File: config.mk
export PLATFORM = ihp-sg13g2
export DESIGN_NAME = branch_predictor
export DESIGN_NICKNAME = d
export VERILOG_FILES = /design/src/rtl/branch_predictor_pkg.sv /design/src/rtl/sat_counter2.sv /design/src/rtl/branch_predictor.sv
export SDC_FILE = /design/constraint.sdc
export NUM_CORES = 1
export LEC_CHECK = 0
export BUFFER_PORTS_ARGS = -buffer_cell sg13g2_buf_2
export CORE_UTILIZATION = 43
export CTS_CLUSTER_DIAMETER = 80
export DETAILED_ROUTE_END_ITERATION = 12
export GPL_TIMING_DRIVEN = 0
export PLACE_DENSITY_LB_ADDON = 0.05
export SYNTH_ARGS = -nofsm -noshare
export SYNTH_HDL_FRONTEND = slang
export SYNTH_HIERARCHICAL = 1
export SYNTH_SLANG_ARGS = --single-unit
File: constraint.sdc
create_clock -name clk_in -period 2.45 [get_ports clk_in]
set_input_delay 0.1225 -clock clk_in [delete_from_list [all_inputs] [get_ports clk_in]]
set_output_delay 0.1225 -clock clk_in [all_outputs]
set_load 0.01 [all_outputs]
File: src/rtl/branch_predictor_pkg.sv
// Shared definitions for the 2-bit saturating-counter branch predictor.
package branch_predictor_pkg;

    // One table entry: a 2-bit saturating counter; bit 1 is the prediction.
    typedef logic [1:0] ctr2_t;

    localparam ctr2_t STRONG_NT = 2'b00;
    localparam ctr2_t WEAK_NT   = 2'b01;
    localparam ctr2_t WEAK_T    = 2'b10;
    localparam ctr2_t STRONG_T  = 2'b11;

    localparam int DEFAULT_IDX_W = 4;

endpackage : branch_predictor_pkg

File: src/rtl/sat_counter2.sv
// Next-state function of one 2-bit saturating counter.
// Taken moves toward STRONG_T, not-taken toward STRONG_NT; both ends stick.
module sat_counter2
    import branch_predictor_pkg::*;
(
    input  logic  taken,
    input  ctr2_t cur,
    output ctr2_t nxt
);

    // Saturating step in the direction of the resolved outcome.
    always_comb begin
        nxt = cur;
        if (taken) begin
            if (cur != STRONG_T) begin
                nxt = cur + 2'd1;
            end
        end else begin
            if (cur != STRONG_NT) begin
                nxt = cur - 2'd1;
            end
        end
    end

endmodule : sat_counter2

File: src/rtl/branch_predictor.sv
// Dynamic branch predictor: PC-indexed table of 2-bit saturating counters,
// combinational prediction, registered training from the EX-stage outcome,
// same-cycle mispredict flag and saturating statistics counters.
module branch_predictor
    import branch_predictor_pkg::*;
#(
    parameter int    IDX_W      = DEFAULT_IDX_W,
    parameter int    PC_W       = 32,
    parameter ctr2_t INIT_STATE = WEAK_T,
    parameter int    CNT_W      = 32
) (
    input  logic              clk_in,
    input  logic              rst_n_in,
    input  logic              predict_valid_in,
    input  logic [PC_W-1:0]   predict_pc_in,
    output logic              predict_taken_out,
    input  logic              update_valid_in,
    input  logic [PC_W-1:0]   update_pc_in,
    input  logic              update_taken_in,
    input  logic              update_predicted_in,
    output logic              mispredict_out,
    output logic [CNT_W-1:0]  branch_cnt_out,
    output logic [CNT_W-1:0]  mispredict_cnt_out
);

    localparam int ENTRIES = 1 << IDX_W;
    localparam logic [CNT_W-1:0] CNT_MAX = '1;

    // Word-aligned PCs: the two low bits never select an entry, and upper
    // bits are dropped so distinct branches may alias onto one counter.
    logic [IDX_W-1:0] pred_idx;
    logic [IDX_W-1:0] upd_idx;

    assign pred_idx = predict_pc_in[IDX_W+1:2];
    assign upd_idx  = update_pc_in[IDX_W+1:2];

    logic unused_pc_bits;
    assign unused_pc_bits = ^{predict_pc_in[PC_W-1:IDX_W+2], predict_pc_in[1:0],
                              update_pc_in[PC_W-1:IDX_W+2], update_pc_in[1:0]};

    // Registered counter values, gathered for the read mux.
    logic [ENTRIES-1:0][1:0] entries;

    for (genvar i = 0; i < ENTRIES; i++) begin : g_entry
        ctr2_t state_q;
        ctr2_t state_nxt;
        logic  hit;

        assign hit = update_valid_in && (upd_idx == IDX_W'(i));

        sat_counter2 u_ctr (
            .taken (update_taken_in),
            .cur   (state_q),
            .nxt   (state_nxt)
        );

        // Entry register: only the addressed entry is written on an update.
        always_ff @(posedge clk_in or negedge rst_n_in) begin
            if (!rst_n_in) begin
                state_q <= INIT_STATE;
            end else if (hit) begin
                state_q <= state_nxt;
            end
        end

        assign entries[i] = state_q;
    end

    // Prediction reads the registered table; an update to the same entry in
    // this cycle is not bypassed, so the pre-update value is seen.
    assign predict_taken_out = predict_valid_in & entries[pred_idx][1];

    // Valid gates everything, so X on the payload with valid low stays harmless.
    assign mispredict_out = update_valid_in && (update_taken_in != update_predicted_in);

    logic [CNT_W-1:0] branch_cnt_q;
    logic [CNT_W-1:0] mispredict_cnt_q;

    // Statistics counters, saturating at all-ones rather than wrapping.
    always_ff @(posedge clk_in or negedge rst_n_in) begin
        if (!rst_n_in) begin
            branch_cnt_q     <= '0;
            mispredict_cnt_q <= '0;
        end else if (update_valid_in) begin
            if (branch_cnt_q != CNT_MAX) begin
                branch_cnt_q <= branch_cnt_q + 1'b1;
            end
            if (mispredict_out && (mispredict_cnt_q != CNT_MAX)) begin
                mispredict_cnt_q <= mispredict_cnt_q + 1'b1;
            end
        end
    end

    assign branch_cnt_out     = branch_cnt_q;
    assign mispredict_cnt_out = mispredict_cnt_q;

endmodule : branch_predictor

## Yosys cells after proc, flatten, opt, wreduce, memory -nomap -nowiden

Index checks and enable logic that the tools add are counted.

- Bits in registers: 96
- Bits in latches: 0
- Memory bits (writable): 0
- Bits in read-only memories: 0
- Bits of input ports: 70
- Output and inout port bits: 66
- Word-level logic and storage cells: 223
- Memories kept: 0

- $add $sub $neg: 34
- $mul: 0
- Div/mod/pow operators: 0
- Magnitude comparators: 1
- Equality and inequality tests: 50
- Shifts and indexed selects: 0
- Mux-type cells: 50
- Bitwise operators: 1
- Reductions and logical operators: 69

Operator list:

| cell | count |
|---|---|
| $mux W2 | 49 |
| $add A32 B1 Y32 const B | 2 |
| $ne A32 B32 Y1 const B | 2 |
| $reduce_bool A2 Y1 | 32 |
| $reduce_and A3 Y1 | 16 |
| $add A2 B1 Y2 const B | 16 |
| $eq A4 B4 Y1 const B | 8 |
| $ne A2 B1 Y1 const B | 16 |
| $ne A2 B2 Y1 const B | 16 |
| $sub A2 B1 Y2 const B | 16 |
| $logic_and A1 B1 Y1 | 18 |
| $eq A4 B3 Y1 const B | 4 |
| $bmux W2 S4 | 1 |
| $eq A4 B2 Y1 const B | 2 |
| $lt A4 B5 Y1 const B | 1 |
| $eq A4 B1 Y1 const B | 1 |
| $logic_not A4 Y1 | 1 |
| $reduce_and A2 Y1 | 2 |
| $and A1 B1 Y1 | 1 |
| $ne A1 B1 Y1 | 1 |

## Depth between registers and ports, before layout

Gate-level depths: netlist (run 1).

- Depth in word-level cells: 4
- Mapped depth: 8
- Mapped depth without buffers: 6

## By module

Netlist (run 1), hierarchy kept.

By module, submodules not included:

| module | instances | cells each | area an instance (µm²) | seq. area each (µm²) |
|---|---|---|---|---|
| branch_predictor | 1 | 431 | 8,322.6 | 4,702.9 |
| sat_counter2 | 16 | 6 | 54.4 | 0.0 |

## Worst setup path before layout (run 1)

Ideal clock, no wire load.

- Path kind: register to register
- Start: register mispredict_cnt_q[1], in the netlist mispredict_cnt_out[1]
- End: register mispredict_cnt_q[26], in the netlist mispredict_cnt_out[26]
- Setup time: 0.124 ns
- Data arrival time: 1.164 ns
- Required time: 2.326 ns
- Slack: 1.162 ns
- Cell stages (with the launch flop): 8
- Buffers on the path: 2
- Clock period less this slack: 1.288 ns
- Path through: dfrbpq_1 and4_1 buf_2 and4_1 buf_1 nand4_1 nor3_1 xor2_1

- Word-level cells in the longest chain between the ends: 3
- Elaborated cells between the ends (all ways): 4
- Those cells by class: add/sub (1); eq/ne (1); reduce/logical (2)

RTL lines:

| what | line | text |
|---|---|---|
| start, declared | branch_predictor.sv:77 | `logic [CNT_W-1:0] mispredict_cnt_q;` |
| start signal, assigned | branch_predictor.sv:89 | `mispredict_cnt_q <= mispredict_cnt_q + 1'b1;` |
| parallel branches: the longest is 3 deep, another holds $add A32 B1 Y32 | n/a |  |

Several ways; the timed one is not identified.
A chain may end at the register's enable or synchronous reset.

## Worst setup path in the final report (run 1)

- Start: register branch_cnt_q[0], in the netlist branch_cnt_out[0]
- End: register branch_cnt_q[27], in the netlist branch_cnt_out[27]

- Word-level cells in the longest chain between the ends: 2
- Elaborated cells between the ends (all ways): 3
- Those cells by class: add/sub (1); eq/ne (1); reduce/logical (1)

RTL lines:

| what | line | text |
|---|---|---|
| start, declared | branch_predictor.sv:76 | `logic [CNT_W-1:0] branch_cnt_q;` |
| start signal, assigned | branch_predictor.sv:86 | `branch_cnt_q <= branch_cnt_q + 1'b1;` |
| parallel branches: the longest is 2 deep, another holds $add A32 B1 Y32 | n/a |  |

Several ways; the timed one is not identified.

==> results summary, run 1 <==
The flow ran to the end, but the final reports show violations. The checks that failed: fanout limit. For this design the ratio of total power to cell area is between 400 and 500 mW/mm2.

The antenna violation net count after detailed routing came out at 0. The part of the power in the clock network came out at between 20 and 30%. The floorplan step defined a die boundary enclosing approximately 0.033 mm2. The post-CTS setup repair buffer count came out at 0. For this run, design rule violations remaining after detail routing come to 0. The total number of yosys warnings came out at 19. The die is about 180 um wide. The via count of the first global-routing pass came out at between 4,000 and 5,000. The worst setup path is launched from a flop. The core region area came out at 0.0210 mm2.

The critical path data required time came out at around 2.6 ns. Dividing the detail-routed wire length by the instance count gives 25.4 um. The total count of hold-check failures in the final report was 0. The total power of the final layout came out at 4850 uW.

For this run the aggregate overflow at the end of global routing stands at 0. The top-level port count is roughly 140. For this block, the routed nets add up to about 17,000 um of wire. The floorplan row count is 38. The distinct cell type count of the synthesized netlist came out at 34. The layout cell share with drive strength beyond 1 is about 16%. The minimum setup slack in the final design came out at approximately 0.8 ns. The non-filler instance count after layout is between 600 and 700. The number of antenna violations at the first check in global routing is 0. The detailed router's first-iteration violation count is between 150 and 200. The routability congestion estimate from global placement came out at 0.505. In this run the deepest clock path goes through 2 buffers. The switching part of the total came out at 20.2%. The sequential-to-total area share from yosys stat is 51.2%.

The share of the clock period used by the worst path after layout is 67.3%. The minimum clock period came out at 1.65 ns. Along the worst path, the maximum fanout reaches 8. The setup path with the least slack is of type flop to flop.

For the final routed database, the setup TNS stands at 0 ns. The root buffer cell chosen for the clock tree is sg13g2_buf_8. After clock tree synthesis, the flow added hold-fix buffers numbering 0. The Metal4 layer wire length in the routed design came out at approximately 300 um. Clock skew on the completed layout was measured at 0.00271 ns. The max-fanout violation count came out at 1. The worst-case IR drop observed on VDD is approximately 4.9 mV. The total number of vias came out at 3,956.

The CTS clock-pin slew for the worst setup and hold paths is around 0.030 ns. The worst pin sits at a relative slew slack of 85.7%. The number of well taps is 0. The antenna cell count is 0. The length of the first detailed-routing pass in iterations is 4. The portion of total power attributed to combinational logic is a little over an eighth. The clock sink count came out at between 90 and 100.

The instance count of the mapped netlist came out at around 530. The switching power summed over all nets came out at roughly 1000 uW. The worst setup path is captured at a flop. In this run the vertical extent of the chip is between 150 and 200 um.

The slack of the worst reg-to-reg path is approximately 0.8 ns. The number of H-tree levels is 4. The number of buffers inserted during clock tree synthesis is 17. The max-capacitance violation count is 0. Counting every net in the synthesized netlist gives slightly below 600.

The setup-violating endpoint count in the final report came out at 0. The first-pass GRT wire length is 26,800 um. Global routing used under 10% of the available tracks across all layers. The static leakage is slightly below 0.7 uW. Prior to clock tree synthesis, the placed netlist has a worst setup slack of ~0.6 ns. Counting tap cells, the placed design contains a total of around 630 instances. The initial utilization of the core area, before any placement, comes to between 40 and 50%. The highest achievable clock rate came out at between 0.6 and 0.7 GHz.

The CTS tree is built. The largest net degree at the start of global routing is 17. At the pin with the least slew margin, the transition time is about 0.36 ns. The half-perimeter wire length of the detailed placement result is 12,900 um. The max-slew violation count is 0.

The library cell used most frequently in the layout, excluding fill and tap cells, is sg13g2_dfrbpq_1. The relative area change from synthesis to final layout is 18.1%. The later pin in the worst-skew pair is clocked with a latency of roughly 0.3 ns.

The count of input and output buffers is 75. The Metal3 routed wirelength is 7460 um. Dividing the detail-routed via count by the number of cells gives approximately 6.1. The data arrival time of the critical path came out at 1.82 ns.

Counting flops and latches in the post-synthesis netlist gives 96. The post-synthesis average cell area is between 15 and 20 um2. The type of the tightest min-delay check is input pin to flop. Setup repair after global routing left no endpoint under its margin. The library cells used most frequently in the layout, excluding fill and tap cells, are 96 x sg13g2_dfrbpq_1, 77 x sg13g2_buf_2, 76 x sg13g2_nor2_1. The post-cts resize count is 0. In the final routing, the length of wire on Metal2 measures ~8800 um. The cell-internal power came out at between 3000 and 4000 uW. The final-stage net count is 723. The relative contribution of sequential cells to total power came out at 56.8%. After synthesis the cells add up to roughly 0.0092 mm2.
## metrics by stage
stage | hold WS [ns] | util, % | area, um2
3_3_place_gp | 0.281 | 47.1 | 9870
2_1_floorplan | 0.220 | - | 9190
6_report | 0.184 | 51.8 | 10900
3_5_place_dp | 0.285 | 48.2 | 10100
4_1_cts | 0.171 | 51.8 | 10900
5_1_grt | 0.198 | 51.8 | 10900
## final cells by class
type | instances | area [um2]
Inverter | 29 | 160
Sequential cell | 96 | 4700
Buffer | 17 | 200
Timing Repair Buffer | 107 | 913
Multi-Input combinational cell | 385 | 4130
Clock buffer | 17 | 749
Fill cell | 1204 | 10100
## logic make-up after synthesis
kind of cell              synth area share (%)
xor gates and xnor gates                  7.10
AOI/OAI and AO/OA                         7.36
buffers and inverters                     3.91
muxes                                     5.82
DFF                                       51.2
and+or+nand+nor                           24.6
## state kept, by name, summed over array words and instances (netlist names)
name,count
branch_cnt_out,32
g_entry.state_q,32
mispredict_cnt_out,32
## worst paths after layout
check	from	endpoint	depth (start not counted)
setup / recovery	branch_cnt_out[0]$_DFFE_PN0P_	branch_cnt_out[27]$_DFFE_PN0P_	8
hold / removal	update_pc_in[3]	g_entry[15].state_q[1]$_DFFE_PN1P_	4
setup reg to reg	branch_cnt_out[0]$_DFFE_PN0P_	branch_cnt_out[27]$_DFFE_PN0P_	8
hold reg to reg	mispredict_cnt_out[27]$_DFFE_PN0P_	mispredict_cnt_out[27]$_DFFE_PN0P_	1
max in group asynchronous	rst_n_in	branch_cnt_out[26]$_DFFE_PN0P_	5
min in group asynchronous	rst_n_in	g_entry[7].state_q[1]$_DFFE_PN1P_	3
## power by group through the flow
| stage | registers (uW) | logic [uW] | clock network (uW) |
|---|---|---|---|
| after global placement | 2760 | 631 | 0 |
| after global routing | 2800 | 747 | 1520 |
| after CTS | 2760 | 670 | 1460 |
| after floorplan | 2740 | 434 | 0 |
| after detailed placement | 2780 | 666 | 0 |
| final | 2750 | 663 | 1430 |
## critical path: stages, from the launching register on
cell and delay, ns:
sg13g2_dfrbpq_1 0.22, sg13g2_and3_1 0.13, sg13g2_buf_4 0.10, sg13g2_nand4_1 0.31, sg13g2_nor3_2 0.21, sg13g2_buf_8 0.13, sg13g2_buf_1 0.17, sg13g2_nand3_1 0.13
sg13g2_xnor2_1 0.11
## layer usage
layer   share of wire (%)  GRT usage [%]  up-vias
Metal5                  0              0        -
Metal4                1.8              0        0
Metal3                 45           11.2       43
Metal2                 53           17.8     1769
Metal1                  -              -     2144
## synthesized netlist by cell type (all sizes together)
cell type   n  area share [%]
dfrbpq     96              51
nor2       76             6.0
a21oi      44             4.4
xnor2      33             5.2
inv        29             1.7
nand2      26             2.1
nand4      25             3.0
nand3      23             2.3
nand2b     22             2.2
nor2b      21             2.1
mux2       19             3.7
a21o       17             2.3
buf        17             2.2
xor2       12             1.9
nor3       11             1.2
and2        9            0.89
nor4        9             1.3
and4        8             1.3
and3        7            0.97
or2         6            0.61
mux4        5             2.1
o21ai       5            0.49
nand3b      4            0.55
a22oi       1            0.12
or3         1            0.14
or4         1            0.16
No activity file was read; power rests on OpenSTA's default activity.
==> run 2, diff against run 1 <==
--- a/config.mk
+++ b/config.mk
@@ -5,6 +5,7 @@
 export SDC_FILE = /design/constraint.sdc
 export NUM_CORES = 1
 export LEC_CHECK = 0
+export ABC_AREA = 1
 export BUFFER_PORTS_ARGS = -buffer_cell sg13g2_buf_2
 export CORE_UTILIZATION = 43
 export CTS_CLUSTER_DIAMETER = 80
==> constraint.sdc (replaced) <==
create_clock -name clk_in -period 1.45 [get_ports clk_in]
set_input_delay 0.0725 -clock clk_in [delete_from_list [all_inputs] [get_ports clk_in]]
set_output_delay 0.0725 -clock clk_in [all_outputs]
set_load 0.01 [all_outputs]
==> run 2 against run 1 <==
Compared with the run above:
- the flow finishes with violations (fanout limit, setup timing)
- synthesized cell count up 17%
- synthesized area is 3.4% higher
- clock-buffer cell count rose by 14
- final area up 21%
==> results summary, run 2 <==
Run status: finished with violations (unchanged). Violations in the final reports: fanout limit, setup timing (was fanout limit). The most instantiated library cell after synthesis is sg13g2_dfrbpq_1 (unchanged). The routed via count divided by cell count is 5.37 (was 6.08). The count of input and output buffers is 78 (was 75). The aggregate routed wire length is 20,900 um (was 16,500 um). The cell count of the worst reg-to-reg path came out at 22 (was 8). The origin of the worst setup path is mispredict_cnt_out[3]$_DFFE_PN0P_ (was branch_cnt_out[0]$_DFFE_PN0P_). The most used cell along the critical path is sg13g2_nor3_2.

The Metal4 layer wire length in the routed design is 505 um (was 300 um). The average wire per standard cell came out at 23.0 um (was 25.4 um). The top-level port count is 136 (unchanged). The number of antenna violations at the first check in global routing is 0 (unchanged).

The type of the tightest min-delay check is input pin to flop (unchanged). The minimum setup slack in the final design is -1.15 ns (was 0.800 ns). The critical hold path startpoint is update_pc_in[3] (unchanged). The largest area contributor in the synthesized netlist is sg13g2_dfrbpq_1 (unchanged). The clock sink count came out at 96 (unchanged). The detailed router's first-iteration violation count is 239 (was 184).

The total congestion overflow was 0 (unchanged). The core region area came out at 0.0213 mm2 (was 0.0210 mm2). The largest net degree at the start of global routing came out at 17 (unchanged). The count of hold-fix buffers inserted at cts came out at 0 (unchanged). The routed length on Metal2 came out at 12,100 um (was 8780 um). The placement-stage worst setup slack was -1.85 ns (was 0.599 ns). The number of H-tree levels is 4 (unchanged). The sequential-to-total area share from yosys stat came out at 49.5% (was 51.2%). The first-pass GRT wire length came out at 34,400 um (was 26,800 um). The antenna violation net count after detailed routing came out at 0 (unchanged). The critical path's largest stage delay is 0.21 ns (was 0.31 ns).

The distinct cell type count of the synthesized netlist is 26 (was 34). The CTS tree is built (unchanged). The total number of yosys warnings came to 19 (unchanged). The clock tree buffer depth is 2 (unchanged). The worst ir drop on vdd was 17.7 mV (was 4.88 mV).

The setup clock skew after layout is 0.00422 ns (was 0.00271 ns). The setup-violating endpoint count in the final report is 51 (was 0). The buffering stage count on the worst path with inverters included came to 8 (was 3). The logic depth of the worst path, buffers included was 22 (was 8). The kind of critical path is flop to flop (unchanged).

The max-fanout violation count is 1 (unchanged). The static leakage came out at 0.615 uW (was 0.692 uW). The power per unit of standard cell area came out at 700 mW/mm2 (was 447 mW/mm2).

The CTS root buffer is sg13g2_buf_8 (unchanged). The startpoint type of the worst setup path is a flop (unchanged). The actual transition at the worst max-transition pin was 0.303 ns (was 0.359 ns).

The post-synth net total is 687 (was 597). The number of buffers inserted during clock tree synthesis was 17 (unchanged). The depth of the worst hold-timing path came to 4 (unchanged). The leading cell type in the layout, fill and taps excluded is sg13g2_buf_1 (was sg13g2_dfrbpq_1). The critical-path cell with the highest stage delay is sg13g2_nand4_1 (unchanged). The max-slew violation count came out at 0 (unchanged). The detailed-route DRC error count is 0 (unchanged).

Most instantiated cells after synthesis: 96 x sg13g2_dfrbpq_1, 82 x sg13g2_inv_1, 74 x sg13g2_nand2_1, 55 x sg13g2_a21oi_1, 49 x sg13g2_o21ai_1 (was 96 x sg13g2_dfrbpq_1, 76 x sg13g2_nor2_1, 43 x sg13g2_a21oi_1, 33 x sg13g2_xnor2_1, 28 x sg13g2_inv_1). The antenna cell count is 0 (unchanged). The die span in x is 184 um (was 181 um). The synthesized cell area is 0.00951 mm2 (was 0.00919 mm2).

The nature of the critical path endpoint is a flop (unchanged). The critical path data required time is 1.62 ns (was 2.62 ns). The floorplan row count came out at 38 (unchanged). The final-stage net count is 968 (was 723). The layout cell share with drive strength beyond 1 came out at 30.1% (was 16.3%). The data arrival time of the critical path came out at 2.77 ns (was 1.82 ns). The number of well taps came to 0 (unchanged).

The max-capacitance violation count was 0 (unchanged). The routability congestion estimate from global placement is 0.513 (was 0.505). The worst-case headroom to the max-slew limit is 87.9% (was 85.7%).

The total count of hold-check failures in the final report is 0 (unchanged). The die height is 184 um (was 181 um). Chain of cells forming the critical path: inv_2 > nor3_2 > buf_1 > nand4_1 > nor3_2 > nand4_1 > nor3_2 > nand4_1 > buf_2 > nor3_2 > nand3_1 > nor2b_2 > buf_1 > nand3_1 > nor3_2 > nor2b_2 > buf_8 > buf_16 > buf_2 > buf_8 > nand2_1 > o21ai_1 (was and3_1 > buf_4 > nand4_1 > nor3_2 > buf_8 > buf_1 > nand3_1 > xnor2_1).

The highest fanout seen on the critical path is 4 (was 8). The highest achievable clock rate came out at 0.385 GHz (was 0.606 GHz). The starting utilization of the core area came out at 44.6% (was 43.9%).

The minimum clock period is 2.60 ns (was 1.65 ns). Top library cells by usage in the layout, fill and taps aside: 170 x sg13g2_buf_1, 91 x sg13g2_buf_2, 84 x sg13g2_dfrbpq_1 (was 96 x sg13g2_dfrbpq_1, 77 x sg13g2_buf_2, 76 x sg13g2_nor2_1). Cell types with the largest area share after synthesis: sg13g2_dfrbpq_1 49%, sg13g2_xnor2_1 6.3%, sg13g2_nand2_1 5.6% (was sg13g2_dfrbpq_1 51%, sg13g2_nor2_1 6.0%, sg13g2_xnor2_1 5.2%).

The number of register bits inferred by synthesis came to 96 (unchanged). The share of the clock period used by the worst path after layout is 179% (was 67.3%). The most used flip-flop cell after synthesis is sg13g2_dfrbpq_1 (unchanged). The length of the first detailed-routing pass in iterations is 5 (was 4).

The half-perimeter wire length of the detailed placement result is 14,000 um (was 12,900 um). The post-synthesis average cell area is 15.4 um2 (was 17.4 um2). The all-layer global routing usage was 8.89% (was 7.07%).

The top layer used by detailed routing is Metal4 (unchanged). The CTS clock-pin slew for the worst setup and hold paths was 0.03 ns (about the same). The relative area change from synthesis to final layout is 38.4% (was 18.1%). The via count of the first global-routing pass is 5,301 (was 4,106). The portion of synthesized cell area occupied by the leading cell type came out at 49.5% (was 51.2%).

The utilization after layout was 61.8% (was 51.8%). The cell family contributing the most delay on the critical path is simple AND/OR/NAND/NOR gates (unchanged). The clock latency reported for the late side of the worst-skew pair came to 0.30 ns (about the same).

The total number of vias came out at 4,888 (was 3,956). RSZ-0062 raised after global routing: true (was false). The Metal3 routed wirelength is 8330 um (was 7460 um). The startpoint of the worst-slack reg-to-reg timing path was mispredict_cnt_out[3]$_DFFE_PN0P_ (was branch_cnt_out[0]$_DFFE_PN0P_). The instance count of the mapped netlist came out at 617 (was 527). The area of the die is 0.0337 mm2 (was 0.0328 mm2).
## run 2: cell count changes in the layout (fill, tap and decap cells not counted), moves of 41 or more
cell            before  now
sg13g2_nand2_2       0   43
sg13g2_inv_1        28   69
sg13g2_o21ai_1       5   49
sg13g2_inv_2         1   44
sg13g2_buf_1        42  170
sg13g2_nor2_1       76   15
## run 2: final cells by class
class,instances,area [um2]
fillers,1077,8150
flip-flops and latches,96,4720
multi-input cells,398,4200
repair buffers,263,2490
clock buffers,31,851
inverters,114,706
plain buffers,8,191
## run 2: timing repair
action,CTS,global route
resized for setup,58,43
setup endpoints to repair,48,60
pin swaps,40,38
setup buffers,211,28
## run 2: where the power goes
| part | switching (uW) | internal (uW) |
|---|---|---|
| clock | 834 | 1760 |
| combinational | 969 | 895 |
| sequential | 333 | 4420 |
| total | 2140 | 7080 |
## run 2: logic make-up (layout without fill, tap and decap cells)
kind of cell | count (synthesis) | count (layout) | synth area share, %
compound gates | 105 | 105 | 10.1
buf+inv | 123 | 416 | 8.76
mux | 16 | 16 | 3.05
xor+xnor | 50 | 50 | 7.64
simple gates | 227 | 227 | 21.0
flops | 96 | 96 | 49.5
## run 2: worst paths after layout
path,to,slack [ns]
worst min-delay path,g_entry[1].state_q[1]$_DFFE_PN1P_,0.07
min in group asynchronous,g_entry[8].state_q[1]$_DFFE_PN1P_,0.25
worst max-delay path,mispredict_cnt_out[7]$_DFFE_PN0P_,-1.15
max in group asynchronous,mispredict_cnt_out[7]$_DFFE_PN0P_,0.55
worst max register to register,mispredict_cnt_out[7]$_DFFE_PN0P_,-1.15
worst min register to register,g_entry[1].state_q[1]$_DFFE_PN1P_,0.29
## run 2: through the flow
| step | setup TNS, ns | hold WS [ns] | instance area, um2 | power [uW] | instances |
|---|---|---|---|---|---|
| 6_report | -37.26 | 0.0729 | 13200 | 9220 | 910 |
| 5_1_grt | -46.96 | 0.0871 | 13200 | 9660 | 910 |
| 4_1_cts | -32.95 | 0.0586 | 13100 | 9220 | 924 |
| 3_5_place_dp | -55.61 | 0.281 | 10600 | 6360 | 727 |
| 3_3_place_gp | -53.42 | 0.278 | 10400 | 6240 | 695 |
| 2_1_floorplan | -26.09 | 0.170 | 9680 | 5770 | 617 |
## run 2: per-layer routing
| layer | up-vias | GRT usage, % |
|---|---|---|
| Metal1 | 2611 | - |
| Metal2 | 2171 | 23.8 |
| Metal5 | - | 0 |
| Metal3 | 106 | 12.8 |
| Metal4 | 0 | 0.226 |
## run 2: worst min-delay path: cells and delay by family
| kind | cells | cell delay [ns] |
|---|---|---|
| simple gates | 2 | 0.14 |
| buf+inv | 1 | 0.06 |
| compound gates | 1 | 0.06 |
==> run 3, diff against run 2 <==
==> constraint.sdc (replaced) <==
create_clock -name clk_in -period 1.45 [get_ports clk_in]
set_input_delay 0.0725 -clock clk_in [delete_from_list [all_inputs] [get_ports clk_in]]
set_output_delay 0.0725 -clock clk_in [all_outputs]
set_load 0.005 [all_outputs]
==> run 3 against run 2 <==
Compared with the run above:
- the flow still finishes with violations (fanout limit, setup timing)
- sequential cell count did not move
- worst hold slack got worse by 0.0065 ns
- setup slack gained 0.15 ns
- global-route usage about the same
==> results summary, run 3 (same netlist as run 2, synthesis figures left out) <==
Run status: finished with violations (unchanged). Violations in the final reports: fanout limit, setup timing (unchanged). The clock sink count is 96 (unchanged). The share of the clock period used by the worst path after layout was 169% (was 179%). The starting utilization of the core area is 44.6% (unchanged). The end point of the most critical hold path is g_entry[1].state_q[1]$_DFFE_PN1P_ (unchanged).

The number of buffers inserted during clock tree synthesis was 17 (unchanged). The max-capacitance violation count came out at 0 (unchanged). The aggregate negative setup slack was -32.70 ns (was -37.26 ns). The largest net degree at the start of global routing was 17 (unchanged).

The number of well taps was 0 (unchanged). The relative area change from synthesis to final layout was 39.4% (was 38.4%). The leading cell type in the layout, fill and taps excluded was sg13g2_buf_1 (unchanged). The static leakage came out at 0.603 uW (was 0.615 uW). The cell count of the worst reg-to-reg path is 20 (was 22). The startpoint of the worst-slack reg-to-reg timing path is mispredict_cnt_out[1]$_DFFE_PN0P_ (was mispredict_cnt_out[3]$_DFFE_PN0P_). The clock tree buffer depth is 2 (unchanged). The minimum setup slack in the final design is -0.994 ns (was -1.15 ns). The number of H-tree levels is 4 (unchanged). The floorplan row count came out at 38 (unchanged). The minimum clock period is 2.44 ns (was 2.60 ns). The Metal3 routed wirelength came out at 8780 um (was 8330 um).

RSZ-0062 raised after global routing: true (unchanged). The depth of the worst hold-timing path came out at 4 (unchanged). The top-level port count came to 136 (unchanged). The power per unit of standard cell area came out at 711 mW/mm2 (was 700 mW/mm2). The length of the first detailed-routing pass in iterations came to 4 (was 5).

The max-slew violation count was 0 (unchanged). The routed length on Metal2 is 12,000 um (was 12,100 um). The final-stage net count came out at 968 (unchanged). The via count of the first global-routing pass came out at 5,328 (was 5,301).

The kind of critical path is flop to flop (unchanged). The total power of the final layout came to 9410 uW (was 9220 uW). The critical hold path startpoint is update_pc_in[3] (unchanged).

The clock latency reported for the late side of the worst-skew pair is 0.30 ns (about the same). The highest fanout seen on the critical path came to 4 (unchanged). The worst-case headroom to the max-slew limit came out at 88.9% (was 87.9%). The nature of the critical path endpoint is a flop (unchanged). The actual transition at the worst max-transition pin is 0.277 ns (was 0.303 ns). The type of the tightest min-delay check is input pin to flop (unchanged).

The die height came to 184 um (unchanged). The antenna violation net count after detailed routing came out at 0 (unchanged). The number of antenna violations at the first check in global routing is 0 (unchanged). The worst ir drop on vdd was 8.94 mV (was 17.7 mV). The average wire per standard cell came to 23.4 um (was 23.0 um).

The detailed router's first-iteration violation count came out at 243 (was 239). The slack of the worst reg-to-reg path came to -0.99 ns (was -1.15 ns). The core region area is 0.0213 mm2 (unchanged).

The routability congestion estimate from global placement is 0.518 (was 0.513). The all-layer global routing usage came out at 8.86% (was 8.89%). The total congestion overflow was 0 (unchanged). The die span in x was 184 um (unchanged). The startpoint type of the worst setup path was a flop (unchanged). The total number of vias came to 4,929 (was 4,888). The antenna cell count is 0 (unchanged).

The CTS clock-pin slew for the worst setup and hold paths came out at 0.03 ns (about the same). The count of input and output buffers came out at 78 (unchanged). The detailed-route DRC error count is 0 (unchanged). The CTS tree is built (unchanged). The setup clock skew after layout is 0.00355 ns (was 0.00422 ns). The layout cell share with drive strength beyond 1 was 31.0% (was 30.1%).

The data arrival time of the critical path is 2.60 ns (was 2.77 ns). The critical path data required time came to 1.61 ns (was 1.62 ns). The CTS root buffer was sg13g2_buf_8 (unchanged). The Metal4 layer wire length in the routed design is 516 um (was 505 um). The highest achievable clock rate is 0.409 GHz (was 0.385 GHz). The total count of hold-check failures in the final report came out at 0 (unchanged).

The setup-violating endpoint count in the final report came out at 49 (was 51). Top library cells by usage in the layout, fill and taps aside: 169 x sg13g2_buf_1, 93 x sg13g2_buf_2, 76 x sg13g2_dfrbpq_1 (was 170 x sg13g2_buf_1, 91 x sg13g2_buf_2, 84 x sg13g2_dfrbpq_1). The half-perimeter wire length of the detailed placement result is 13,800 um (was 14,000 um). The endpoint of the most critical register-to-register path is mispredict_cnt_out[9]$_DFFE_PN0P_ (was mispredict_cnt_out[7]$_DFFE_PN0P_). The aggregate routed wire length came out at 21,300 um (was 20,900 um). The area of the die came out at 0.0337 mm2 (unchanged).

The routed via count divided by cell count is 5.41 (was 5.37). The max-fanout violation count is 1 (unchanged). The first-pass GRT wire length is 34,400 um (about the same).
## run 3: cell types whose count changed in the layout (fill, tap and decap cells not counted), sizes merged
cell,previous run,this run
buf,302,303
## run 3: repair_timing
action,CTS,global route
pin swaps,41,45
hold buffers,0,0
resized for setup,60,64
endpoints found under the setup margin,50,62
setup buffers,198,47
## run 3: final cells by class
cell class                      instances  area [um2]
Timing Repair Buffer                  264        2570
Sequential cell                        96        4740
Buffer                                  7         176
Inverter                              114         706
Clock buffer                           32         858
Multi-Input combinational cell        398        4190
Fill cell                            1100        8060
## run 3: stage by stage
step	util (%)	worst slack, ns	instance area, um2	instances	hold slack, ns
global placement	48.6	-1.24	10400	695	0.277
floorplan	-	-0.808	9650	617	0.170
CTS	61.7	-0.996	13100	939	0.0533
finish	62.2	-0.994	13200	911	0.0665
global route	62.2	-1.19	13200	911	0.0614
detailed placement	49.8	-1.75	10600	729	0.279
## run 3: per-layer routing
metal	global-route usage (%)	up-vias	part of all wire (%)
Metal3	13.2	90	41
Metal2	23.0	2221	56
Metal5	0	-	0
Metal1	-	2618	-
Metal4	0.412	0	2.4
## run 3: worst max-delay path by stage
stage,from,end
2_1_floorplan,mispredict_cnt_out[0]$_DFFE_PN0P_,mispredict_cnt_out[22]$_DFFE_PN0P_
3_3_place_gp,mispredict_cnt_out[1]$_DFFE_PN0P_,mispredict_cnt_out[9]$_DFFE_PN0P_
3_5_place_dp,mispredict_cnt_out[1]$_DFFE_PN0P_,mispredict_cnt_out[25]$_DFFE_PN0P_
4_1_cts,mispredict_cnt_out[0]$_DFFE_PN0P_,mispredict_cnt_out[25]$_DFFE_PN0P_
5_1_grt,mispredict_cnt_out[3]$_DFFE_PN0P_,mispredict_cnt_out[22]$_DFFE_PN0P_
6_report,mispredict_cnt_out[1]$_DFFE_PN0P_,mispredict_cnt_out[9]$_DFFE_PN0P_
## run 3: power breakdown
group	switching [uW]	total, uW	internal (uW)
registers	342	4770	4430
logic	1000	2040	1040
clock network	832	2600	1770
## run 3: critical path: stages, from the launching register on
cell             delay [ns]
sg13g2_dfrbpq_2        0.19
sg13g2_nand2_2         0.07
sg13g2_nor3_2          0.09
sg13g2_nand4_1         0.13
sg13g2_buf_1           0.11
sg13g2_nor3_2          0.09
sg13g2_nand4_1         0.18
sg13g2_nor3_2          0.12
sg13g2_nand4_1         0.21
sg13g2_nor3_2          0.14
sg13g2_nand3_1         0.14
sg13g2_nor2b_2         0.07
sg13g2_nand3_1         0.14
sg13g2_nor3_2          0.13
sg13g2_buf_2           0.11
sg13g2_inv_2           0.03
sg13g2_nand2_2         0.07
sg13g2_buf_8           0.11
sg13g2_buf_8           0.07
sg13g2_nand2_2         0.04
sg13g2_o21ai_1         0.06
